File: src/rtl/pc_unit_if.sv
// Control/status bundle between the fetch-control logic (master) and the PC unit (slave).
// Master drives the per-cycle control inputs; slave returns PC, trap PC and return-stack status.
interface pc_unit_if #(
    parameter int XLEN = 32
);
    logic            stall;
    logic            redirect_valid;
    logic [XLEN-1:0] redirect_target;
    logic            call;
    logic            ret;
    logic            trap;
    logic [XLEN-1:0] pc_out;
    logic [XLEN-1:0] pc_next;
    logic [XLEN-1:0] epc_out;
    logic            ras_empty;
    logic            ras_full;
    logic            ras_err;

    modport master (
        output stall, redirect_valid, redirect_target, call, ret, trap,
        input  pc_out, pc_next, epc_out, ras_empty, ras_full, ras_err
    );

    modport slave (
        input  stall, redirect_valid, redirect_target, call, ret, trap,
        output pc_out, pc_next, epc_out, ras_empty, ras_full, ras_err
    );
endinterface

File: src/rtl/pc_unit.sv
// Program counter with trap/stall/return/redirect priority and a circular return-address stack.
// pc_next exposes the value pc_out will take at the next rising edge.
module pc_unit #(
    parameter int              XLEN         = 32,
    parameter logic [XLEN-1:0] RESET_VECTOR = '0,
    parameter logic [XLEN-1:0] TRAP_VECTOR  = XLEN'(32'h0000_0080),
    parameter int              INC          = 4,
    parameter int              RAS_DEPTH    = 4
) (
    input  logic         clk,
    input  logic         rst_n,
    pc_unit_if.slave     pc_bus
);
    localparam int PTR_W = $clog2(RAS_DEPTH);
    localparam int CNT_W = $clog2(RAS_DEPTH + 1);

    logic [XLEN-1:0]  pc_q, pc_d;
    logic [XLEN-1:0]  epc_q, epc_d;
    logic [XLEN-1:0]  ras_q [RAS_DEPTH];
    logic [XLEN-1:0]  ras_d [RAS_DEPTH];
    logic [PTR_W-1:0] top_q, top_d;
    logic [CNT_W-1:0] cnt_q, cnt_d;
    logic             err_q, err_d;

    logic [XLEN-1:0]  pc_inc;
    logic [PTR_W-1:0] push_ptr;
    logic             push_en;
    logic             ras_empty;
    logic             ras_full;

    assign pc_inc    = pc_q + XLEN'(INC);
    // Depth is a power of two, so the pointer wraps naturally and a push on a full stack
    // lands on the oldest entry.
    assign push_ptr  = top_q + PTR_W'(1);
    assign ras_empty = (cnt_q == '0);
    assign ras_full  = (cnt_q == CNT_W'(RAS_DEPTH));

    always_comb begin
        pc_d    = pc_q;
        epc_d   = epc_q;
        top_d   = top_q;
        cnt_d   = cnt_q;
        err_d   = err_q;
        push_en = 1'b0;
        if (pc_bus.trap) begin
            pc_d  = TRAP_VECTOR;
            epc_d = pc_q;
        end else if (!pc_bus.stall) begin
            if (pc_bus.ret) begin
                if (ras_empty) begin
                    pc_d  = pc_inc;
                    err_d = 1'b1;
                end else begin
                    pc_d  = ras_q[top_q];
                    top_d = top_q - PTR_W'(1);
                    cnt_d = cnt_q - CNT_W'(1);
                end
            end else if (pc_bus.redirect_valid) begin
                pc_d = pc_bus.redirect_target;
                if (pc_bus.call) begin
                    push_en = 1'b1;
                    top_d   = push_ptr;
                    if (ras_full) begin
                        err_d = 1'b1;
                    end else begin
                        cnt_d = cnt_q + CNT_W'(1);
                    end
                end
            end else begin
                pc_d = pc_inc;
            end
        end
    end

    always_ff @(posedge clk or negedge rst_n) begin
        if (!rst_n) begin
            pc_q  <= RESET_VECTOR;
            epc_q <= '0;
            top_q <= '0;
            cnt_q <= '0;
            err_q <= 1'b0;
        end else begin
            pc_q  <= pc_d;
            epc_q <= epc_d;
            top_q <= top_d;
            cnt_q <= cnt_d;
            err_q <= err_d;
        end
    end

    for (genvar gi = 0; gi < RAS_DEPTH; gi++) begin : g_ras
        assign ras_d[gi] = (push_en && (push_ptr == PTR_W'(gi))) ? pc_inc : ras_q[gi];

        always_ff @(posedge clk or negedge rst_n) begin
            if (!rst_n) begin
                ras_q[gi] <= '0;
            end else begin
                ras_q[gi] <= ras_d[gi];
            end
        end
    end

    assign pc_bus.pc_out    = pc_q;
    assign pc_bus.pc_next   = pc_d;
    assign pc_bus.epc_out   = epc_q;
    assign pc_bus.ras_empty = ras_empty;
    assign pc_bus.ras_full  = ras_full;
    assign pc_bus.ras_err   = err_q;
endmodule

File: src/flat_wrapper.sv
// flat-port wrapper written by rule: the top's interface ports become plain ports
module pc_unit_flat 
#(
    parameter int              XLEN         = 32,
    parameter logic [XLEN-1:0] RESET_VECTOR = '0,
    parameter logic [XLEN-1:0] TRAP_VECTOR  = XLEN'(32'h0000_0080),
    parameter int              INC          = 4,
    parameter int              RAS_DEPTH    = 4
)
  (clk, rst_n, pc_bus_stall, pc_bus_redirect_valid, pc_bus_redirect_target, pc_bus_call, pc_bus_ret, pc_bus_trap, pc_bus_pc_out, pc_bus_pc_next, pc_bus_epc_out, pc_bus_ras_empty, pc_bus_ras_full, pc_bus_ras_err);
  pc_unit_if #(.XLEN(XLEN)) pc_bus_i ();
  input  logic clk;
  input  logic rst_n;
  input wire logic [$bits(pc_bus_i.stall)-1:0] pc_bus_stall;
  input wire logic [$bits(pc_bus_i.redirect_valid)-1:0] pc_bus_redirect_valid;
  input wire logic [$bits(pc_bus_i.redirect_target)-1:0] pc_bus_redirect_target;
  input wire logic [$bits(pc_bus_i.call)-1:0] pc_bus_call;
  input wire logic [$bits(pc_bus_i.ret)-1:0] pc_bus_ret;
  input wire logic [$bits(pc_bus_i.trap)-1:0] pc_bus_trap;
  output wire logic [$bits(pc_bus_i.pc_out)-1:0] pc_bus_pc_out;
  output wire logic [$bits(pc_bus_i.pc_next)-1:0] pc_bus_pc_next;
  output wire logic [$bits(pc_bus_i.epc_out)-1:0] pc_bus_epc_out;
  output wire logic [$bits(pc_bus_i.ras_empty)-1:0] pc_bus_ras_empty;
  output wire logic [$bits(pc_bus_i.ras_full)-1:0] pc_bus_ras_full;
  output wire logic [$bits(pc_bus_i.ras_err)-1:0] pc_bus_ras_err;
  assign pc_bus_i.stall = pc_bus_stall;
  assign pc_bus_i.redirect_valid = pc_bus_redirect_valid;
  assign pc_bus_i.redirect_target = pc_bus_redirect_target;
  assign pc_bus_i.call = pc_bus_call;
  assign pc_bus_i.ret = pc_bus_ret;
  assign pc_bus_i.trap = pc_bus_trap;
  assign pc_bus_pc_out = pc_bus_i.pc_out;
  assign pc_bus_pc_next = pc_bus_i.pc_next;
  assign pc_bus_epc_out = pc_bus_i.epc_out;
  assign pc_bus_ras_empty = pc_bus_i.ras_empty;
  assign pc_bus_ras_full = pc_bus_i.ras_full;
  assign pc_bus_ras_err = pc_bus_i.ras_err;
  pc_unit #(.XLEN(XLEN), .RESET_VECTOR(RESET_VECTOR), .TRAP_VECTOR(TRAP_VECTOR), .INC(INC), .RAS_DEPTH(RAS_DEPTH)) u_core (.clk(clk), .rst_n(rst_n), .pc_bus(pc_bus_i));
endmodule
File: config.mk
export PLATFORM = ihp-sg13g2
export DESIGN_NAME = pc_unit_flat
export DESIGN_NICKNAME = d
export VERILOG_FILES = /design/src/rtl/pc_unit_if.sv /design/src/rtl/pc_unit.sv /design/src/flat_wrapper.sv
export SDC_FILE = /design/constraint.sdc
export NUM_CORES = 1
export LEC_CHECK = 0
export BUFFER_PORTS_ARGS = -buffer_cell sg13g2_buf_2
export CELL_PAD_IN_SITES_DETAIL_PLACEMENT = 0
export CELL_PAD_IN_SITES_GLOBAL_PLACEMENT = 1
export CORE_ASPECT_RATIO = 1.2
export CORE_MARGIN = 30
export CORE_UTILIZATION = 43
export DETAILED_ROUTE_END_ITERATION = 10
export GPL_TIMING_DRIVEN = 0
export PLACE_DENSITY_LB_ADDON = 0.08
export SLEW_MARGIN = 25
export SYNTH_ARGS = -nofsm -noshare
export SYNTH_HDL_FRONTEND = slang
export SYNTH_SLANG_ARGS = --single-unit
export TNS_END_PERCENT = 1
File: constraint.sdc
create_clock -name clk -period 1.4 [get_ports clk]
set_input_delay 0.28 -clock clk [delete_from_list [all_inputs] [get_ports clk]]
set_output_delay 0.28 -clock clk [all_outputs]
set_load 0.02 [all_outputs]
==> results_dict.tcl, run 1 <==
set metrics [dict create \
    synthCells 922 \
    regArea_um2 9725 \
    p_leak_nw 1322 \
    pin_count 138 \
    drt-wirelength-per-cell_um 40.53 \
    power_density_nw_per_um2 918.4 \
    routed_wirelength_um 51760 \
    ctsHoldBuffers 0 \
    syn_to_final_growth_pct 27.98 \
    fin_tns_setup_ps -28970 \
    relSlewSlack_pct 86.52 \
    yosys_register_bits 198 \
    dr_wl_metal3_um 24160 \
    syn_area_um2 17930 \
    routabilityCongestion 0.5647 \
    r2r_slack_ps -720 \
    core_um2 41430 \
    first_global_vias 8856 \
    critPathLaunchType "flip-flop" \
    fin_area_um2 22940 \
    synth_area_per_cell_um2 19.44 \
    ant_nets 0 \
    grt_max_degree 17 \
    cpMaxStageDelayCell "dfrbpq_2" \
    multiInputGateArea_um2 7265 \
    worstMarginPinSlew_ps 337.9 \
    initial_core_util_pct 43.28 \
    final_cell_mix "184 x dfrbpq_1, 183 x buf_2, 151 x buf_1" \
    seq_area_frac_synth_pct 54.10 \
    final_layout_size_suffix_gt1_share_pct 27.49 \
    whs_path_depth 3 \
    placedCellCount 1153 \
    dp_hpwl_um 40070 \
    drc 0 \
    worst_setup_path_end_kind "output port" \
    hold_viol 0 \
    setup_viol 95 \
    worstRegToRegCells 20 \
    fin_worst_skew_ps 8.461 \
    die_x_um 246.4 \
    rows 59 \
    tapCellCount 0 \
    final_common_cell "dfrbpq_1" \
    cts.clk_slew.worst_paths_ps 30 \
    final_cell_count_no_fill 1277 \
    clock-sinks 198 \
    grt_usage_pct 9.520 \
    num_vias 8678 \
    grt_pass1_wl_um 72940 \
    postPlaceCellArea_um2 19940 \
    cts_tree "built" \
    syn-num-nets 961 \
    max-clock-path-buffers 3 \
    clk_latency_ps 380 \
    r2r-start "u_core.pc_bus.pc_out[16]" \
    synth.distinct_cells 32 \
    place_ws_ps -1470 \
    slew_viol_final 0 \
    fill_cells 2267 \
    arrival_ps 1860 \
    holdPathEnd "u_core.top_q[0]" \
    hold-worst-slack_ps 153.1 \
    ys_warn_count 1 \
    min_period_ps 2140 \
    diodes 0 \
    worstReg2RegEnd "u_core.ras_q[57]" \
    max_cap_viol_count 0 \
    antenna_found_initial 0 \
    die_h_um 283.7 \
    final_nets 1309 \
    violations "fanout limit, setup timing" \
    max_freq_mhz 467.2 \
    crit_required_ps 1120 \
    crit_path_cell_trace "nand3_1, nor4_2, buf_2, buf_8, buf_16, nand3_1, a21o_1, a221oi_1, buf_2" \
    status "finished with violations" \
    rsz0062_at_grt "yes" \
    port_buffers 135 \
    die_area_um2 69900 \
    ir_worst_vdd_mv 16.63 \
    finalCritPeriodShare_pct 152.9 \
    worstSetupPathType "reg2out" \
    crit_fanout 6 \
    cts_root_buf "buf_8" \
    max_stage_delay_ps 250 \
    finalWorstSetupSlack_ps -740.2 \
    drv_fanout 1 \
    hold_path.class "in2reg" \
    viasPerCell 6.796 \
    dr_wl_metal4_um 2272 \
    wl_metal2_um 25330 \
    cts_made_buffers 49 \
    drtIter0Drc 572 \
    h-tree-depth 5 \
    first_pass_iters 5 \
    gr-total-overflow 0 \
    hp-start "pc_bus_call" \
]
-- cells in the mapped netlist --
cell type  count  area [µm²]
o21ai_1      102       925.3
nand3_1       25       226.8
mux4_1        32        1219
buf_8         10       235.9
and3_1         7       88.91
mux2_1        52       943.5
nand2_1       75       544.3
inv_1         24       130.6
a221oi_1      27       391.9
a21o_1         9       114.3
nor4_2         2       43.55
a21oi_1       86       780.2
nor3_1        18       163.3
nor2_1        66       479.0
xnor2_1       21       304.8
nor4_1        10       108.9
nand3b_1       3       38.10
nand2b_1       6       54.43
a22oi_1        6       65.09
nor2_2         2       21.77
or3_1          4       50.80
buf_4          9       130.6
buf_1         52       377.4
and3_2         1       12.70
dfrbpq_1     198        9700
buf_2         28       254.0
or4_1          2       29.03
and4_1         3       43.55
nand4_1       14       152.4
nor2b_1       10       90.72
and2_1        10       90.72
xor2_1         8       116.1
-- worst max-delay path by stage --
stage / startpoint / to / slack (ps)
6_report: u_core.pc_bus.pc_out[16] / pc_bus_pc_next[25] / -740
5_1_grt: u_core.pc_bus.pc_out[16] / pc_bus_pc_next[25] / -890
4_1_cts: u_core.pc_bus.pc_out[2] / pc_bus_pc_next[25] / -780
3_5_place_dp: u_core.top_q[1] / pc_bus_pc_next[28] / -1470
3_3_place_gp: rst_n / u_core.pc_bus.epc_out[3] / -1630
2_1_floorplan: u_core.pc_bus.pc_out[4] / pc_bus_pc_next[25] / -160
-- report_power, final --
part | switching [W] | internal (W)
Sequential | 0.000584 | 0.00996
Combinational | 0.00244 | 0.00279
Clock | 0.00186 | 0.00343
-- metrics by stage --
stage	utilization (%)	total power, W
2_1_floorplan	-	0.01348
3_3_place_gp	46.44	0.01488
4_1_cts	54.05	0.02081
3_5_place_dp	48.12	0.01507
5_1_grt	55.38	0.02177
6_report	55.38	0.02107
-- layout make-up --
cell class	instances	area share (%)
Sequential cell	198	42.38
Multi-Input combinational cell	601	31.66
Timing Repair Buffer	305	13.49
Clock buffer	52	6.650
Buffer	91	5.077
Inverter	24	0.5931
Clock inverter	6	0.1423
-- critical path: cells and delay by family, from the launching register on --
kind	cells	cell delay, ps
AOI/OAI and AO/OA	2	350
buffers and inverters	4	460
DFF	1	250
and+or+nand+nor	3	420
-- layer usage --
layer   track usage [%]  up-vias  share of wire, %
Metal1                -     4184                 -
Metal2            22.65     4239                49
Metal3            15.82      253                47
Metal4           0.3390        2               4.4
Metal5                0        -            0.0039
-- cells by family (layout without fill, tap and decap cells) --
family	after synthesis	count (layout)	synth area share, %
compound gates	230	230	12.70
xor+xnor	29	29	2.348
flops	198	198	54.10
buf+inv	123	478	6.295
mux	84	84	12.06
simple gates	258	258	12.49
-- state kept, by name, summed over array words and instances, names as in the netlist --
| register | flops |
|---|---|
| u_core.pc_bus.epc_out | 32 |
| u_core.ras_q | 128 |
| u_core.cnt_q | 3 |
| u_core.pc_bus.ras_err | 1 |
| u_core.top_q | 2 |
| u_core.pc_bus.pc_out | 32 |
-- repair_timing --
action,CTS,global route
gates resized for setup,122,61
setup buffers,39,37
gates cloned,0,0
pin swaps,64,40
endpoints found under the setup margin,194,176
Note: power is estimated with default switching activity, not from simulation.
==> run 2, diff against run 1 <==
==> constraint.sdc (replaced) <==
create_clock -name clk -period 1.4 [get_ports clk]
set_input_delay 0.14 -clock clk [delete_from_list [all_inputs] [get_ports clk]]
set_output_delay 0.14 -clock clk [all_outputs]
set_load 0.02 [all_outputs]
==> results_dict.tcl, run 2 (synthesis results as in run 1) <==
set metrics [dict create \
    fin_area_um2 22670 \
    hold_path.class "in2reg" \
    hp-start "pc_bus_call" \
    clock-sinks 198 \
    worstSetupPathType "reg2out" \
    first_pass_iters 4 \
    regMostFlops "u_core.ras_q" \
    crit_path_cell_trace "buf_2, buf_8, buf_2, buf_8, mux4_1, a221oi_1, a221oi_1, buf_2, buf_8" \
    drc 0 \
    rsz0062_at_grt "yes" \
    worst_setup_path_end_kind "output port" \
    h-tree-depth 5 \
    min_period_ps 1951 \
    fin_worst_skew_ps 6.416 \
    status "finished with violations" \
    worstReg2RegEnd "u_core.ras_q[87]" \
    fill_cells 2240 \
    slew_viol_final 0 \
    whs_path_depth 3 \
    r2r_slack_ps -200 \
    regArea_um2 9727 \
    max_stage_delay_ps 240 \
    cts_root_buf "buf_8" \
    max-clock-path-buffers 3 \
    final_cell_mix "183 x dfrbpq_1, 181 x buf_2, 136 x buf_1" \
    crit_required_ps 1260 \
    initial_core_util_pct 43.28 \
    cts_made_buffers 49 \
    clk_latency_ps 380 \
    ir_worst_vdd_mv 11.18 \
    die_h_um 283.7 \
    core_um2 41430 \
    finalWorstSetupSlack_ps -551.3 \
    cts_tree "built" \
    num_vias 8548 \
    violations "fanout limit, setup timing" \
    max_freq_mhz 512.5 \
    gr-total-overflow 0 \
    tapCellCount 0 \
    cpMaxStageDelayCell "dfrbpq_2" \
    worstMarginPinSlew_ps 464.8 \
    antenna_found_initial 0 \
    grt_pass1_wl_um 72870 \
    final_common_cell "dfrbpq_1" \
    routabilityCongestion 0.5546 \
    crit_fanout 8 \
    die_area_um2 69900 \
    final_nets 1285 \
    finalCritPeriodShare_pct 139.4 \
    die_x_um 246.4 \
    holdPathEnd "u_core.top_q[0]" \
    relSlewSlack_pct 81.46 \
    r2r-start "u_core.pc_bus.pc_out[5]" \
    fin_tns_setup_ps -19740 \
    power_density_nw_per_um2 922.2 \
    postPlaceCellArea_um2 19920 \
    critPathLaunchType "flip-flop" \
    viasPerCell 6.827 \
    setup_viol 93 \
    first_global_vias 8867 \
    port_buffers 135 \
    grt_usage_pct 9.495 \
    grt_max_degree 17 \
    drtIter0Drc 566 \
    final_layout_size_suffix_gt1_share_pct 27.00 \
    hold_viol 0 \
    syn_to_final_growth_pct 26.43 \
    max_cap_viol_count 0 \
    largest_reg_flops 128 \
    rows 59 \
    worstRegToRegCells 10 \
    cts.clk_slew.worst_paths_ps 30 \
    pin_count 138 \
    diodes 0 \
    routed_wirelength_um 51460 \
    multiInputGateArea_um2 7270 \
    dp_hpwl_um 39920 \
    p_leak_nw 1337 \
    drv_fanout 1 \
    ant_nets 0 \
    drt-wirelength-per-cell_um 41.10 \
    arrival_ps 1810 \
]
[run 2: cell count changes in the layout (fill, tap and decap cells not counted), sizes merged]
cell	delta
buf	-27
dlygate4sd3	+2
[run 2: timing repair]
action | CTS | global route
hold buffers | 2 | 0
pin swaps | 59 | 49
setup buffers | 37 | 13
gates resized for setup | 121 | 39
setup endpoints to repair | 194 | 158
endpoints found under the hold margin | 2 | 0
[run 2: worst max-delay path by stage]
stage / slack (ps) / depth (start not counted) / startpoint / end
after global routing: -700 / 10 / u_core.pc_bus.pc_out[5] / pc_bus_pc_next[25]
after global placement: -1520 / 1 / rst_n / u_core.pc_bus.epc_out[10]
after detailed placement: -1330 / 10 / u_core.top_q[1] / pc_bus_pc_next[28]
after floorplan: -100 / 8 / u_core.pc_bus.pc_out[4] / u_core.pc_bus.pc_out[25]
final: -550 / 9 / u_core.top_q[0] / pc_bus_pc_next[28]
after CTS: -620 / 11 / u_core.pc_bus.pc_out[2] / pc_bus_pc_next[25]
[run 2: critical path: cells and delay by family (launching register included)]
kind | cells | cell delay, ps
buffers and inverters | 6 | 710
AO/OA/AOI/OAI | 2 | 310
flip-flops | 1 | 240
multiplexers | 1 | 180
[run 2: stage by stage]
stage / instances / total power, W / hold slack (ps) / setup slack (ps) / util [%]
4_1_cts: 1241 / 0.02084 / 5.669 / -619.6 / 54.07
3_5_place_dp: 1152 / 0.01506 / 276.3 / -1327 / 48.09
3_3_place_gp: 1057 / 0.01488 / 272.8 / -1517 / 46.43
6_report: 1252 / 0.02090 / 33.68 / -551.3 / 54.71
2_1_floorplan: 922 / 0.01347 / 237.0 / -95.85 / -
5_1_grt: 1252 / 0.02162 / 17.54 / -698.5 / 54.71
[run 2: power breakdown]
part | internal (W) | switching, W
Combinational | 0.00271 | 0.00240
Sequential | 0.00996 | 0.000585
Clock | 0.00342 | 0.00183
[run 2: layout make-up]
class	count	area share, %
Sequential cell	198	42.91
Buffer	91	5.035
Clock inverter	6	0.1441
Clock buffer	51	6.700
Timing Repair Buffer	281	12.54
Multi-Input combinational cell	601	32.07
Inverter	24	0.6003
[run 2: metal layers]
metal   track usage [%]  wire (µm)  share of wire (%)  vias to the layer above
Metal5                0          0                  0                        -
Metal4           0.3575       2181                4.2                        0
Metal3            15.81      23840                 46                      259
Metal2            22.53      25440                 49                     4151
Metal1                -          -                  -                     4138
==> run 3, diff against run 2 <==
- ABC_CLOCK_PERIOD_IN_PS: default -> 1400
- PLACE_DENSITY: default -> 0.79
- PLACE_DENSITY_LB_ADDON: 0.08 -> default
- TNS_END_PERCENT: 1 -> default
==> results_dict.tcl, run 3 (synthesis results as in run 1) <==
set metrics [dict create \
    finalCritPeriodShare_pct 142.3 \
    ant_nets 0 \
    cts_root_buf "buf_8" \
    fin_worst_skew_ps 6.799 \
    critPathLaunchType "flip-flop" \
    max_freq_mhz 501.9 \
    diodes 0 \
    intPower_w 0.01673 \
    clk_latency_ps 380 \
    routabilityCongestion 0.5322 \
    crit_required_ps 1260 \
    first_pass_iters 5 \
    viasPerCell 6.966 \
    max_cap_viol_count 0 \
    drc 0 \
    worstMarginPinSlew_ps 496.2 \
    worstSetupPathType "reg2out" \
    finalWorstSetupSlack_ps -592.5 \
    core_um2 41430 \
    die_h_um 283.7 \
    final_common_cell "buf_1" \
    cts_made_buffers 49 \
    final_cell_mix "194 x buf_1, 179 x dfrbpq_1, 165 x buf_2" \
    pin_count 138 \
    dp_hpwl_um 39840 \
    dr_wl_metal4_um 3939 \
    clkPwrFrac_pct 24.1 \
    comb_power_share_pct 27.3 \
    hold-worst-slack_ps 38.40 \
    syn_to_final_growth_pct 35.81 \
    num_vias 9349 \
    h-tree-depth 5 \
    max-clock-path-buffers 3 \
    gr-total-overflow 0 \
    final_cell_count_no_fill 1342 \
    first_global_vias 9241 \
    wl_metal2_um 27400 \
    worstRegToRegCells 18 \
    rows 59 \
    clock-sinks 198 \
    power_density_nw_per_um2 894.3 \
    cts.clk_slew.worst_paths_ps 30 \
    min_period_ps 1992 \
    die_x_um 246.4 \
    cts_tree "built" \
    rsz0062_at_grt "yes" \
    final_layout_size_suffix_gt1_share_pct 30.03 \
    arrival_ps 1850 \
    hold_viol 0 \
    swShare_pct 23.16 \
    drv_fanout 1 \
    slew_viol_final 0 \
    setup_viol 104 \
    switchingPower_w 0.005044 \
    final_nets 1374 \
    grt_max_degree 17 \
    drt-wirelength-per-cell_um 39.57 \
    p_leak_nw 1283 \
    grt_pass1_wl_um 75490 \
    regMostFlops "u_core.ras_q" \
    worst_setup_path_end_kind "output port" \
    hold_path.class "in2reg" \
    final_util_pct 58.77 \
    relSlewSlack_pct 80.21 \
    die_area_um2 69900 \
    largest_reg_flops 128 \
    startpoint "u_core.pc_bus.pc_out[4]" \
    tapCellCount 0 \
    power_w 0.02177 \
    hp-start "pc_bus_redirect_target[4]" \
    routed_wirelength_um 53100 \
    status "finished with violations" \
    placedCellCount 1152 \
    crit_fanout 8 \
    violations "fanout limit, setup timing" \
    postPlaceCellArea_um2 20000 \
    r2r-start "u_core.pc_bus.pc_out[4]" \
    drtIter0Drc 758 \
    dr_wl_metal3_um 21720 \
    whs_path_depth 3 \
    initial_core_util_pct 43.28 \
    ir_worst_vdd_mv 7.476 \
    fin_area_um2 24350 \
    grt_usage_pct 9.701 \
    p_seq_share_pct 48.6 \
    port_buffers 135 \
    antenna_found_initial 0 \
]
## run 3: changes by cell type in the layout (fill, tap and decap cells not counted), moves of 4 or more
cell,previous run,this run
a21oi_1,78,58
dfrbpq_2,15,19
dfrbpq_1,183,179
buf_4,15,25
buf_8,65,93
buf_16,24,33
buf_1,136,194
buf_2,181,165
a21oi_2,8,28
## run 3: metrics by stage
step	setup slack [ps]	TNS, ps
2_1_floorplan	-95.46	-118.8
3_3_place_gp	-1480	-295270
3_5_place_dp	-1380	-100790
4_1_cts	-634.8	-28290
5_1_grt	-729.5	-35510
6_report	-592.5	-24580
## run 3: critical path, stage by stage, from the launching register on
cell	delay [ps]
dfrbpq_2	210
nand4_1	120
buf_4	110
buf_8	80
nor4_2	130
buf_2	140
buf_8	80
buf_4	100
nand3_1	120
nand3b_1	90
and4_1	200
buf_8	100
## run 3: what timing repair did
action	in CTS	in global routing
pin swaps	95	64
resized for setup	172	88
endpoints found under the hold margin	3	0
hold buffers	3	0
endpoints found under the setup margin	179	164
setup buffers	122	63
## run 3: layout make-up
type                       instances  area [µm²]
fill                            2072       17080
sequential                       198        9734
multi-input combinational        601        7430
timing repair buffer             376        4329
clock buffer                      52        1526
buffer                            85        1152
inverter                          24       143.3
clock inverter                     6       32.66
## run 3: per-layer routing
metal	vias up	GRT usage [%]	part of all wire, %
Metal5	-	0	0.098
Metal4	5	0.9925	7.4
Metal3	444	13.96	41
Metal2	4594	25.19	52
Metal1	4306	-	-
## run 3: worst paths after layout
path	endpoint	slack, ps
setup reg to reg	u_core.pc_bus.pc_out[16]	-530
hold reg to reg	u_core.pc_bus.ras_err	280
setup / recovery	pc_bus_pc_next[21]	-590
hold / removal	u_core.pc_bus.pc_out[4]	40
min in group asynchronous	u_core.ras_q[43]	360
max in group asynchronous	u_core.pc_bus.epc_out[26]	180
## run 3: power groups by stage
stage / Combinational [W] / Sequential [W] / Clock (W)
final: 0.00594 / 0.0106 / 0.00525
after global routing: 0.00626 / 0.0107 / 0.00547
after CTS: 0.00566 / 0.0106 / 0.00523
after detailed placement: 0.00449 / 0.0106 / 0
after global placement: 0.00421 / 0.0106 / 0
after floorplan: 0.00296 / 0.0105 / 0
